==> config.mk <==
export PLATFORM = asap7
export DESIGN_NAME = gauss_laplacian_filter
export DESIGN_NICKNAME = d
export VERILOG_FILES = /design/src/rtl/gl_filter_pkg.sv /design/src/rtl/conv3x3_chan.sv /design/src/rtl/gauss_laplacian_filter.sv
export SDC_FILE = /design/constraint.sdc
export NUM_CORES = 1
export LEC_CHECK = 0
export ABC_AREA = 0
export BUFFER_PORTS_ARGS = -buffer_cell BUFx2_ASAP7_75t_R
export CAP_MARGIN = 25
export CORE_MARGIN = 1
export CORE_UTILIZATION = 35
export CORNER = TC
export CTS_CLUSTER_DIAMETER = 20
export CTS_CLUSTER_SIZE = 30
export DETAILED_ROUTE_END_ITERATION = 10
export PLACE_DENSITY_LB_ADDON = 0.3
export RECOVER_POWER = 50
export SYNTH_ARGS = -nofsm -noshare
export SYNTH_HDL_FRONTEND = slang
export SYNTH_HIERARCHICAL = 1
export SYNTH_MINIMUM_KEEP_SIZE = 0
export SYNTH_SLANG_ARGS = --single-unit
export TNS_END_PERCENT = 30
==> constraint.sdc <==
# times in ps, capacitances in fF
create_clock -name clk_i -period 1610 [get_ports clk_i]
set_input_delay 0 -clock clk_i [delete_from_list [all_inputs] [get_ports clk_i]]
set_output_delay 0 -clock clk_i [all_outputs]
set_load 1 [all_outputs]
==> src/rtl/gl_filter_pkg.sv <==
//==============================================================================
// Module      : gl_filter_pkg
// Description : Widths, kernel coefficients and saturation bounds shared by
//               the Gaussian / Laplacian 3x3 convolution channels.
// Revision    : 1.0 - initial release
//==============================================================================
`default_nettype none

package gl_filter_pkg;

    localparam int PIX_W       = 8;
    localparam int LAP_W       = 9;
    localparam int LATENCY     = 3;

    localparam int GAUSS_SUM_W = 12;
    localparam int GAUSS_SHIFT = 4;
    localparam int LAP_SUM_W   = 11;

    typedef enum logic {
        GAUSS   = 1'b0,
        LAPLACE = 1'b1
    } kernel_e;

    typedef logic [PIX_W-1:0] pix_t;
    // Row-major window, element 0 = top-left, 4 = centre, 8 = bottom-right
    typedef pix_t [8:0] win_t;

    localparam logic [GAUSS_SUM_W-1:0] G_K_CORNER = 12'd1;
    localparam logic [GAUSS_SUM_W-1:0] G_K_EDGE   = 12'd2;
    localparam logic [GAUSS_SUM_W-1:0] G_K_CENTRE = 12'd4;

    localparam logic signed [LAP_SUM_W-1:0] L_K_CORNER = 11'sd0;
    localparam logic signed [LAP_SUM_W-1:0] L_K_EDGE   = -11'sd1;
    localparam logic signed [LAP_SUM_W-1:0] L_K_CENTRE = 11'sd4;

    localparam logic signed [LAP_W-1:0] LAP_MIN = -9'sd256;
    localparam logic signed [LAP_W-1:0] LAP_MAX = 9'sd255;

    function automatic logic [GAUSS_SUM_W-1:0] g_ext(input pix_t p);
        return GAUSS_SUM_W'(p);
    endfunction

    function automatic logic signed [LAP_SUM_W-1:0] l_ext(input pix_t p);
        return $signed(LAP_SUM_W'(p));
    endfunction

endpackage

`default_nettype wire

==> src/rtl/conv3x3_chan.sv <==
//==============================================================================
// Module      : conv3x3_chan
// Description : One enable-gated 3-stage 3x3 convolution channel with its
//               enable-run counter and done flag.
// Revision    : 1.0 - initial release
//==============================================================================
`default_nettype none

module conv3x3_chan
    import gl_filter_pkg::*;
#(
    parameter kernel_e KERNEL = GAUSS,
    parameter int      OUT_W  = (KERNEL == GAUSS) ? PIX_W : LAP_W
) (
    input  logic             clk,
    input  logic             rst_n,
    input  logic             i_en,
    input  win_t             i_win,
    output logic [OUT_W-1:0] o_data,
    output logic             o_done
);

    localparam logic [1:0] c_latency = 2'(LATENCY);

    win_t             r_win;
    logic [OUT_W-1:0] r_out;
    logic [1:0]       r_run;
    logic [1:0]       w_run_next;
    logic             r_done;

    always_ff @(posedge clk or negedge rst_n) begin
        if (!rst_n) begin
            r_win <= '0;
        end else if (i_en) begin
            r_win <= i_win;
        end
    end

    generate
        if (KERNEL == GAUSS) begin : g_gauss
            logic [GAUSS_SUM_W-1:0] w_sum;
            logic [GAUSS_SUM_W-1:0] r_sum;

            always_comb begin
                w_sum = G_K_CORNER * (g_ext(r_win[0]) + g_ext(r_win[2]) + g_ext(r_win[6]) + g_ext(r_win[8]))
                      + G_K_EDGE   * (g_ext(r_win[1]) + g_ext(r_win[3]) + g_ext(r_win[5]) + g_ext(r_win[7]))
                      + G_K_CENTRE * g_ext(r_win[4]);
            end

            // Max sum 4080 >> 4 = 255, so the narrowing never loses significant bits
            always_ff @(posedge clk or negedge rst_n) begin
                if (!rst_n) begin
                    r_sum <= '0;
                    r_out <= '0;
                end else if (i_en) begin
                    r_sum <= w_sum;
                    r_out <= OUT_W'(r_sum >> GAUSS_SHIFT);
                end
            end
        end else begin : g_lap
            localparam logic signed [LAP_SUM_W-1:0] c_sum_max = LAP_SUM_W'(LAP_MAX);
            localparam logic signed [LAP_SUM_W-1:0] c_sum_min = LAP_SUM_W'(LAP_MIN);

            logic signed [LAP_SUM_W-1:0] w_sum;
            logic signed [LAP_SUM_W-1:0] r_sum;
            logic signed [LAP_W-1:0]     w_sat;
            logic                        w_unused_corners;

            // Corner taps carry a zero coefficient and are not summed
            assign w_unused_corners = ^{r_win[0], r_win[2], r_win[6], r_win[8]};

            always_comb begin
                w_sum = L_K_CENTRE * l_ext(r_win[4])
                      + L_K_EDGE   * (l_ext(r_win[1]) + l_ext(r_win[3]) + l_ext(r_win[5]) + l_ext(r_win[7]));
            end

            always_comb begin
                w_sat = LAP_W'(r_sum);
                if (r_sum > c_sum_max) begin
                    w_sat = LAP_MAX;
                end else if (r_sum < c_sum_min) begin
                    w_sat = LAP_MIN;
                end
            end

            always_ff @(posedge clk or negedge rst_n) begin
                if (!rst_n) begin
                    r_sum <= '0;
                    r_out <= '0;
                end else if (i_en) begin
                    r_sum <= w_sum;
                    r_out <= OUT_W'(w_sat);
                end
            end
        end
    endgenerate

    // Run counter saturates at LATENCY; done is registered from its next value
    always_comb begin
        w_run_next = 2'd0;
        if (i_en) begin
            w_run_next = (r_run == c_latency) ? c_latency : r_run + 2'd1;
        end
    end

    always_ff @(posedge clk or negedge rst_n) begin
        if (!rst_n) begin
            r_run  <= 2'd0;
            r_done <= 1'b0;
        end else begin
            r_run  <= w_run_next;
            r_done <= (w_run_next == c_latency);
        end
    end

    assign o_data = r_out;
    assign o_done = r_done;

endmodule

`default_nettype wire

==> src/rtl/gauss_laplacian_filter.sv <==
//==============================================================================
// Module      : gauss_laplacian_filter
// Description : Independent Gaussian (8-bit) and saturated Laplacian (9-bit
//               signed) 3x3 convolution channels.
// Revision    : 1.0 - initial release
//==============================================================================
`default_nettype none

module gauss_laplacian_filter
    import gl_filter_pkg::*;
(
    input  logic             clk_i,
    input  logic             rst_i,
    input  logic             g_en_i,
    input  logic [PIX_W-1:0] g_data_i_0,
    input  logic [PIX_W-1:0] g_data_i_1,
    input  logic [PIX_W-1:0] g_data_i_2,
    input  logic [PIX_W-1:0] g_data_i_3,
    input  logic [PIX_W-1:0] g_data_i_4,
    input  logic [PIX_W-1:0] g_data_i_5,
    input  logic [PIX_W-1:0] g_data_i_6,
    input  logic [PIX_W-1:0] g_data_i_7,
    input  logic [PIX_W-1:0] g_data_i_8,
    output logic [PIX_W-1:0] g_data_o,
    output logic             g_done_o,
    input  logic             l_en_i,
    input  logic [PIX_W-1:0] l_data_i_0,
    input  logic [PIX_W-1:0] l_data_i_1,
    input  logic [PIX_W-1:0] l_data_i_2,
    input  logic [PIX_W-1:0] l_data_i_3,
    input  logic [PIX_W-1:0] l_data_i_4,
    input  logic [PIX_W-1:0] l_data_i_5,
    input  logic [PIX_W-1:0] l_data_i_6,
    input  logic [PIX_W-1:0] l_data_i_7,
    input  logic [PIX_W-1:0] l_data_i_8,
    output logic [LAP_W-1:0] l_data_o,
    output logic             l_done_o
);

    conv3x3_chan #(
        .KERNEL (GAUSS)
    ) u_gauss (
        .clk    (clk_i),
        .rst_n  (rst_i),
        .i_en   (g_en_i),
        .i_win  ({g_data_i_8, g_data_i_7, g_data_i_6, g_data_i_5, g_data_i_4,
                  g_data_i_3, g_data_i_2, g_data_i_1, g_data_i_0}),
        .o_data (g_data_o),
        .o_done (g_done_o)
    );

    conv3x3_chan #(
        .KERNEL (LAPLACE)
    ) u_laplace (
        .clk    (clk_i),
        .rst_n  (rst_i),
        .i_en   (l_en_i),
        .i_win  ({l_data_i_8, l_data_i_7, l_data_i_6, l_data_i_5, l_data_i_4,
                  l_data_i_3, l_data_i_2, l_data_i_1, l_data_i_0}),
        .o_data (l_data_o),
        .o_done (l_done_o)
    );

endmodule

`default_nettype wire

==> results of run 1 <==
-- registers in the layout, indices dropped and copies added (netlist names) --
name and flops:
u_gauss/o_done 1, u_laplace/r_win 40, u_gauss/g_gauss.r_sum 8, u_laplace/r_run 2, u_laplace/o_data 9, u_gauss/r_run 2
u_laplace/o_done 1, u_gauss/r_win 72, u_laplace/g_lap.r_sum 11, u_gauss/o_data 8
-- kinds of logic after synthesis --
kind of cell             synth area share
other                            0.000683
XOR/XNOR                           0.0517
adder cells (fa/ha/maj)             0.130
buffers and inverters              0.0875
AND/OR/NAND/NOR                     0.125
AO/OA/AOI/OAI                       0.150
flip-flops                          0.456
-- per-stage QoR --
| stage | power, mW | instances | cell area [um^2] | utilization | hold WS (ps) |
|---|---|---|---|---|---|
| after CTS | 0.698 | 1591 | 171 | 0.474 | -53.8 |
| after detailed placement | 0.584 | 1293 | 146 | 0.407 | 24.0 |
| after floorplan | 0.536 | 1049 | 135 | - | -21.2 |
| after global routing | 0.731 | 1792 | 186 | 0.515 | -0.0879 |
| after global placement | 0.581 | 1293 | 146 | 0.407 | 23.7 |
| final | 0.701 | 1792 | 186 | 0.515 | 4.24 |
-- final timing paths --
kind	from	to	slack, ps	cells past startpoint
setup reg to reg	u_gauss/r_win[10]	u_gauss/g_gauss.r_sum[11]	751	23
hold reg to reg	u_gauss/r_run[0]	u_gauss/r_run[1]	54	1
setup / recovery	u_gauss/r_win[10]	u_gauss/g_gauss.r_sum[11]	751	23
min in group asynchronous	rst_i	u_laplace/g_lap.r_sum[4]	42	5
max in group asynchronous	rst_i	u_gauss/r_win[51]	1418	6
hold / removal	g_data_i_4[7]	u_gauss/r_win[39]	4	6
-- report_power, final --
group,switching (mW),internal [mW],total (mW),leakage (nW)
registers,0.0125,0.126,0.138,27.1
logic,0.211,0.250,0.462,89.0
clock network,0.0431,0.0579,0.101,7.03
total,0.267,0.434,0.701,123
-- metal layers --
metal / part of all wire / wire [um]
M2: 0.35 / 981
M3: 0.54 / 1520
M4: 0.073 / 203
M5: 0.032 / 89
M6: 0 / 0
M7: 0 / 0
-- cells in the final DEF, fill, tap and decap left out --
master / count
AOI221x1: 1
BUFx4: 2
TIEHIx1: 154
AO21x1: 128
XNOR2x1: 3
AND2x2: 102
INVx1: 198
XNOR2x2: 18
NAND2x1: 37
INVx2: 1
MAJx2: 16
OR4x1: 1
AO221x1: 3
BUFx10: 17
INVx4: 3
BUFx2: 606
OA22x2: 4
OR3x1: 4
AO21x2: 2
DFFASRHQNx1: 154
BUFx8: 4
NOR3x1: 1
BUFx3: 3
OA211x2: 5
NOR2x1: 29
AND3x1: 2
OA21x2: 43
OA31x2: 1
XOR2x2: 20
AO22x2: 1
OR2x2: 6
AO22x1: 1
INVx3: 2
FAx1: 71
AOI21x1: 9
-- critical path, delay by kind of cell, from the launching register on --
kind                       cells  cell delay, ps
adders and majority gates     11             559
and+or+nand+nor                2              47
buffers and inverters          7             121
DFF                            1              56
AOI/OAI and AO/OA              3              66
-- layout make-up --
cell class | count | area [um^2] | area share
Tie cell | 154 | 6.74 | 0.0363
Clock buffer | 26 | 4.56 | 0.0246
Tap cell | 140 | 4.08 | 0.0220
Multi-Input combinational cell | 508 | 58.4 | 0.315
Inverter | 199 | 8.72 | 0.0470
Clock inverter | 5 | 0.408 | 0.00220
Sequential cell | 154 | 58.4 | 0.315
Timing Repair Buffer | 606 | 44.3 | 0.239
==> flow_summary.toml, run 1 <==
[logic_synthesis]
synth_cell_types = 29
synthTopCellsByArea = "DFFASRHQNx1, FAx1, AO21x1"
yosysMostFrequentCell = "INVx1"
yosysSeqAreaShare = 0.456
ys_ff_latch = 154
ys.warnings.count = 34
synthTopCellsByCount = "INVx1, DFFASRHQNx1, AO21x1"
syn_area_um2 = 128
synth_top_area_frac = 0.456
synth_area_leader_cell = "DFFASRHQNx1"
synthFlopType = "DFFASRHQNx1"
syn_inst = 897
synth.avg_cell_area_um2 = 0.143
async_flop_share = 1.00

[final_layout]
areaGrowthSynthToFinish_pct = 44.9
finalNetCount = 1859
antenna_cells = 0
drive_above_1_share = 0.518
fillerInstances = 1704

[timing]
fmax_ghz = 1.16
maxSlewViolCount = 146
skew_ps = 6.49
worst_slew_pin_slew_ps = 430
fin_crit_sh = 0.533
slew_headroom = -0.344
fin_tns_setup_ps = 0
finalHoldViolations = 0
fin_crit_ps = 859
finalSetupViolCount = 0
worst_slack_ps = 751
grt_setup_unrepaired = "false"

[worst_setup_path]
worstSetupEndpointType = "flip-flop"
cp.arrival_ps = 936
cp_cell_sequence = "INVx1 > FAx1 > INVx1 > FAx1 > FAx1 > FAx1 > INVx1 > FAx1 > FAx1 > INVx1 > AO221x1 > INVx1 > FAx1 > INVx1 > FAx1 > INVx1 > FAx1 > MAJx2 > MAJx2 > NOR2x1 > OR3x1 > AO21x1 > OA21x2"
crit_type = "reg -> reg"
crit_required_ps = 1687
start_kind = "flip-flop"
max_stage_delay_ps = 86
cp_slowest_cell = "FAx1"
worstPathMaxFanout = 5
cpMostUsedCell = "FAx1"

[clocking]
clk_root_buffer_cell = "BUFx4"
cts_buffer_depth = 2
cts_setup_buffers = 0
postCtsHoldBufs = 267
cts-buffers-inserted = 17
clock_latency_ps = 86
cts_tree = "built"
clock-sinks = 154
post_cts_resized = 0
htree_levels = 4
cts.clk_slew.worst_paths_ps = 15

[detailed_routing]
drc_errors = 0
wl_per_cell_um = 1.56
dr.pass1.iters = 4
drt_iter0_drc = 204
vias = 10000
avgViaCountPerCell = 5.59
detail-route-antenna-nets = 0
routed_wl_mm = 2.79

[global_route]
grt_pass1_vias = 8951
grt_busiest_layer = "M3"
grt_pass1_wl_mm = 4.20
grt_max_degree = 94
m3_usage = 0.153
overflow = 0
gr-usage-m4 = 0.0244
use_m2 = 0.150
grt_use_total = 0.0715

[floorplanning]
io_pins = 167
die-area_um2 = 446
rows = 70
die-width_um = 21.1
initial_utilization = 0.355
core_um2 = 360
die_h_um = 21.1

[placed_design]
hpwl_mm = 1.73
post-place-ws_ps = 744
io_buffer_count = 134
gp_congestion = 0.560

[hold_path]
hp-class = "in -> reg"

[pwr]
p_per_area_nw_per_um2 = 3780
p_leak_nw = 123
vdd_drop_max_mv = 2.36

[job]
maxCapViolations = 0

[outcome]
status = "finished, violations left"
violations = "max-slew violations"
No activity file was read; power rests on OpenSTA's default activity.
==> inputs of run 2 (changes only) <==
==> constraint.sdc (replaced) <==
# times in ps, capacitances in fF
create_clock -name clk_i -period 810 [get_ports clk_i]
set_input_delay 0 -clock clk_i [delete_from_list [all_inputs] [get_ports clk_i]]
set_output_delay 0 -clock clk_i [all_outputs]
set_load 1 [all_outputs]
==> flow_summary.toml, run 2 (synthesis gave the netlist of run 1 again) <==
[placed_design]
post-place-ws_ps = -7.54
post-place-cells = 1299
hpwl_mm = 1.77
gp_congestion = 0.547
io_buffer_count = 134

[timing]
fin_crit_ps = 807
maxSlewViolCount = 101
finalSetupViolCount = 0
fmax_ghz = 1.24
finalHoldViolations = 0
grt_setup_unrepaired = "true"
skew_ps = 6.23
hold_slack_ps = 16.1
slew_headroom = -0.476
fin_crit_sh = 0.996
worst_slew_pin_slew_ps = 472
worst_slack_ps = 2.98

[worst_setup_path]
crit_type = "reg -> reg"
ff2ff_path_depth = 25
cp.arrival_ps = 886
crit_required_ps = 889
start_kind = "flip-flop"
rr_startpoint = "u_gauss/r_win[25]"
r2r_end = "u_gauss/g_gauss.r_sum[11]"
reg2reg_setup_slack_ps = 3
worstPathMaxFanout = 3
worstSetupEndpointType = "flip-flop"

[hold_path]
hold_start = "l_data_i_7[7]"
min_to = "u_laplace/r_win[63]"
hold_depth = 7
hp-class = "in -> reg"

[clocking]
htree_levels = 4
cts_buffer_depth = 2
cts.clk_slew.worst_paths_ps = 17
cts_tree = "built"
clock_latency_ps = 87
clock-sinks = 154
clk_root_buffer_cell = "BUFx4"
cts-buffers-inserted = 17

[detailed_routing]
wl_per_cell_um = 1.53
wl_m2_mm = 1.01
vias = 9993
routed_wl_mm = 2.77
drc_errors = 0
avgViaCountPerCell = 5.52
detail-route-antenna-nets = 0
drt_iter0_drc = 140
dr.pass1.iters = 4
dr_wl_m3_mm = 1.49
wl_m4_um = 189

[final_layout]
antenna_cells = 0
top_regs = "u_gauss/r_win x72, u_laplace/r_win x40, u_laplace/g_lap.r_sum x11"
final_cell_mix = "BUFx2, INVx1, DFFASRHQNx1, TIEHIx1, AO21x1"
fin_util = 0.520
finalNetCount = 1875
drive_above_1_share = 0.527
layout.cells.most_common = "BUFx2"
fin_cells = 1809
largest_register_ffs = 72
areaGrowthSynthToFinish_pct = 46.2
largest_register = "u_gauss/r_win"

[outcome]
status = "finished, violations left"
violations = "max-slew violations"

[pwr]
combPwrFrac = 0.661
internal-power_mw = 0.867
clock_power_share = 0.144
switchingPower_mw = 0.540
switching_share = 0.384
p_leak_nw = 125
p_per_area_nw_per_um2 = 7520
seq_power_share = 0.195
power_mw = 1.41
vdd_drop_max_mv = 3.89

[global_route]
grt_pass1_wl_mm = 4.18
grt_use_total = 0.0710
overflow = 0
grt_pass1_vias = 8989
grt_max_degree = 101

[floorplanning]
die-width_um = 21.1
die-area_um2 = 446
io_pins = 167
die_h_um = 21.1
core_um2 = 360
initial_utilization = 0.355
rows = 70

[job]
maxCapViolations = 0
==> run 2: changes by cell type in the layout (fill, tap and decap cells not counted), sizes merged <==
cell	delta
CKINVDC	+1
BUF	+10
INV	+6
==> run 2: area by class of cell <==
type                       instances  area [um^2]
sequential                       154         58.4
clock buffer                      20         3.92
tap                              140         4.08
fill                            1681          173
timing repair buffer             622         45.5
multi-input combinational        508         58.4
inverter                         199         8.79
tie                              154         6.74
clock inverter                    12         1.28
==> run 2: what timing repair did <==
item	4_1_cts	5_1_grt
setup buffers	0	2
hold buffers	267	209
endpoints found under the setup margin	3	3
hold endpoints to repair	169	87
resized for setup	4	1
pin swaps	1	2
==> run 2: critical path: stages, from the launching register on <==
cell         delay, ps
DFFASRHQNx1         61
INVx2               16
FAx1                62
FAx1                50
BUFx3               28
NAND2x2             13
FAx1                57
FAx1                51
INVx1               19
FAx1                43
BUFx3               26
FAx1                53
INVx1               13
AO221x1             21
INVx1               11
FAx1                21
INVx1               18
FAx1                31
INVx1               20
FAx1                30
MAJx2               33
MAJx2               29
NOR2x1              14
OR3x1               33
AO21x1              21
OA21x2              24
==> run 2: metal layers <==
layer / part of all wire / GRT usage / up-vias
M7: 0 / 0 / -
M6: 0 / 0 / 0
M2: 0.36 / 0.154 / 5543
M4: 0.068 / 0.0244 / 79
M5: 0.029 / 0.0199 / 0
M3: 0.54 / 0.149 / 439
M1: - / - / 3932
==> run 2: power by group through the flow <==
stage | clock (mW) | combinational, mW | sequential (mW)
2_1_floorplan | 0 | 0.791 | 0.274
3_3_place_gp | 0 | 0.886 | 0.278
3_5_place_dp | 0 | 0.892 | 0.279
4_1_cts | 0.205 | 0.920 | 0.275
5_1_grt | 0.213 | 0.982 | 0.277
6_report | 0.203 | 0.930 | 0.275
==> run 2: through the flow <==
step	instance area, um^2	setup TNS [ps]
after global placement	147	0
after floorplan	135	0
final	187	0
after global routing	187	-108
after CTS	172	-15.1
after detailed placement	147	-13.4
==> run 2: worst max path at each step <==
stage | start | endpoint | slack, ps | cells past startpoint
after floorplan | u_gauss/r_win[25] | u_gauss/g_gauss.r_sum[9] | 15 | 22
after global placement | u_gauss/r_win[25] | u_gauss/g_gauss.r_sum[11] | 5 | 24
after detailed placement | u_gauss/r_win[25] | u_gauss/g_gauss.r_sum[11] | -8 | 24
after CTS | u_gauss/r_win[25] | u_gauss/g_gauss.r_sum[11] | -8 | 24
after global routing | u_gauss/r_win[25] | u_gauss/g_gauss.r_sum[11] | -42 | 25
final | u_gauss/r_win[25] | u_gauss/g_gauss.r_sum[11] | 3 | 25
==> inputs of run 3 (changes only) <==
--- a/config.mk
+++ b/config.mk
@@ -8,6 +8,8 @@
 export ABC_AREA = 0
 export BUFFER_PORTS_ARGS = -buffer_cell BUFx2_ASAP7_75t_R
 export CAP_MARGIN = 25
+export CELL_PAD_IN_SITES_DETAIL_PLACEMENT = 1
+export CELL_PAD_IN_SITES_GLOBAL_PLACEMENT = 1
 export CORE_MARGIN = 1
 export CORE_UTILIZATION = 35
 export CORNER = TC
==> flow_summary.toml, run 3 (synthesis gave the netlist of run 1 again) <==
[timing]
skew_ps = 5.93
finalHoldViolations = 0
slew_headroom = -0.560
grt_setup_unrepaired = "true"
fin_crit_sh = 1.02
fin_crit_ps = 830
maxSlewViolCount = 94
fmax_ghz = 1.21
worst_slack_ps = -19.7
finalSetupViolCount = 3
worst_slew_pin_slew_ps = 499
hold_slack_ps = 15.2

[clocking]
clock_latency_ps = 88
clk_root_buffer_cell = "BUFx4"
cts-buffers-inserted = 17
cts_buffer_depth = 2
cts_tree = "built"
cts.clk_slew.worst_paths_ps = 19
htree_levels = 4
clock-sinks = 154

[final_layout]
areaGrowthSynthToFinish_pct = 46.2
largest_register_ffs = 72
drive_above_1_share = 0.528
fin_cells = 1812
antenna_cells = 0
largest_register = "u_gauss/r_win"
layout.cells.most_common = "BUFx2"
finalNetCount = 1878
final_cell_mix = "BUFx2, INVx1, DFFASRHQNx1, TIEHIx1, AO21x1"
top_regs = "u_gauss/r_win x72, u_laplace/r_win x40, u_laplace/g_lap.r_sum x11"

[global_route]
overflow = 0
grt_use_total = 0.0822
grt_pass1_vias = 9532
grt_max_degree = 94
grt_pass1_wl_mm = 4.74

[pwr]
p_per_area_nw_per_um2 = 7550
p_leak_nw = 125
power_mw = 1.41
vdd_drop_max_mv = 3.66

[worst_setup_path]
worstSetupEndpointType = "flip-flop"
worstPathMaxFanout = 3
cp.arrival_ps = 909
start_kind = "flip-flop"
crit_required_ps = 889
crit_type = "reg -> reg"

[hold_path]
hp-class = "in -> reg"

[floorplanning]
die-width_um = 21.1
die_h_um = 21.1
die-area_um2 = 446
initial_utilization = 0.355
rows = 70
io_pins = 167
core_um2 = 360

[placed_design]
io_buffer_count = 134
post-place-cells = 1299
post-place-ws_ps = -20.6
gp_congestion = 0.545
hpwl_mm = 1.90

[job]
maxCapViolations = 0

[detailed_routing]
routed_wl_mm = 3.44
drc_errors = 0
avgViaCountPerCell = 5.80
vias = 10500
drt_iter0_drc = 165
wl_per_cell_um = 1.90
dr.pass1.iters = 4
detail-route-antenna-nets = 0

[outcome]
violations = "max-slew violations, negative setup slack"
status = "finished, violations left"
-- run 3: cell types whose count changed in the layout (fill, tap and decap cells not counted) --
cell and change:
INVx4 -1, BUFx8 -1, CKINVDCx5p33 -1, BUFx10 +1, BUFx2 +7, INVx3 -2
-- run 3: area by class of cell --
| type | instances | area (um^2) |
|---|---|---|
| Fill cell | 2684 | 173 |
| Clock buffer | 24 | 4.24 |
| Inverter | 199 | 8.79 |
| Clock inverter | 8 | 0.729 |
| Sequential cell | 154 | 58.4 |
| Multi-Input combinational cell | 508 | 58.4 |
| Tie cell | 154 | 6.74 |
| Timing Repair Buffer | 625 | 45.8 |
| Tap cell | 140 | 4.08 |
-- run 3: worst paths after layout --
kind	start	to	slack, ps	cells past startpoint
max in group asynchronous	rst_i	u_laplace/r_win[31]	604	6
worst min register to register	u_gauss/r_run[0]	u_gauss/r_run[1]	54	1
worst min-delay path	l_data_i_4[0]	u_laplace/r_win[32]	15	7
worst max register to register	u_gauss/r_win[41]	u_gauss/g_gauss.r_sum[11]	-20	25
min in group asynchronous	rst_i	u_gauss/r_win[6]	42	6
worst max-delay path	u_gauss/r_win[41]	u_gauss/g_gauss.r_sum[11]	-20	25
-- run 3: routing by layer --
| metal | track usage | vias to the layer above | wire length (um) |
|---|---|---|---|
| M3 | 0.183 | 562 | 1930 |
| M4 | 0.0267 | 89 | 236 |
| M7 | 0 | - | 0 |
| M2 | 0.167 | 5930 | 1160 |
| M1 | - | 3936 | - |
| M6 | 0 | 0 | 0 |
| M5 | 0.0219 | 0 | 111 |
-- run 3: worst max-delay path, stage by stage, from the launching register on --
cell	delay, ps
DFFASRHQNx1	61
INVx2	17
FAx1	70
FAx1	59
BUFx3	30
NAND2x2	13
FAx1	55
FAx1	50
INVx1	19
FAx1	42
BUFx3	25
FAx1	52
INVx1	13
AO221x1	20
INVx1	11
FAx1	21
INVx1	18
FAx1	31
INVx1	20
FAx1	33
MAJx2	34
MAJx2	29
NOR2x1	15
OR3x1	33
AO21x1	21
OA21x2	24
-- run 3: through the flow --
step / utilization / setup TNS [ps] / instance area [um^2]
6_report: 0.519 / -44.2 / 187
5_1_grt: 0.519 / -148 / 187
4_1_cts: 0.477 / -26.1 / 172
3_5_place_dp: 0.408 / -49.4 / 147
3_3_place_gp: 0.408 / -12.2 / 147
2_1_floorplan: - / 0 / 135
-- run 3: timing repair --
action                     in CTS  in global routing
hold buffers                  268                210
setup endpoints to repair       3                  3
setup buffers                   2                  1
hold endpoints to repair      174                 63
pin swaps                       3                  3
-- run 3: where the power goes --
group          internal [mW]  switching [mW]
clock network          0.110          0.0931
registers              0.250          0.0259
logic                  0.505           0.428
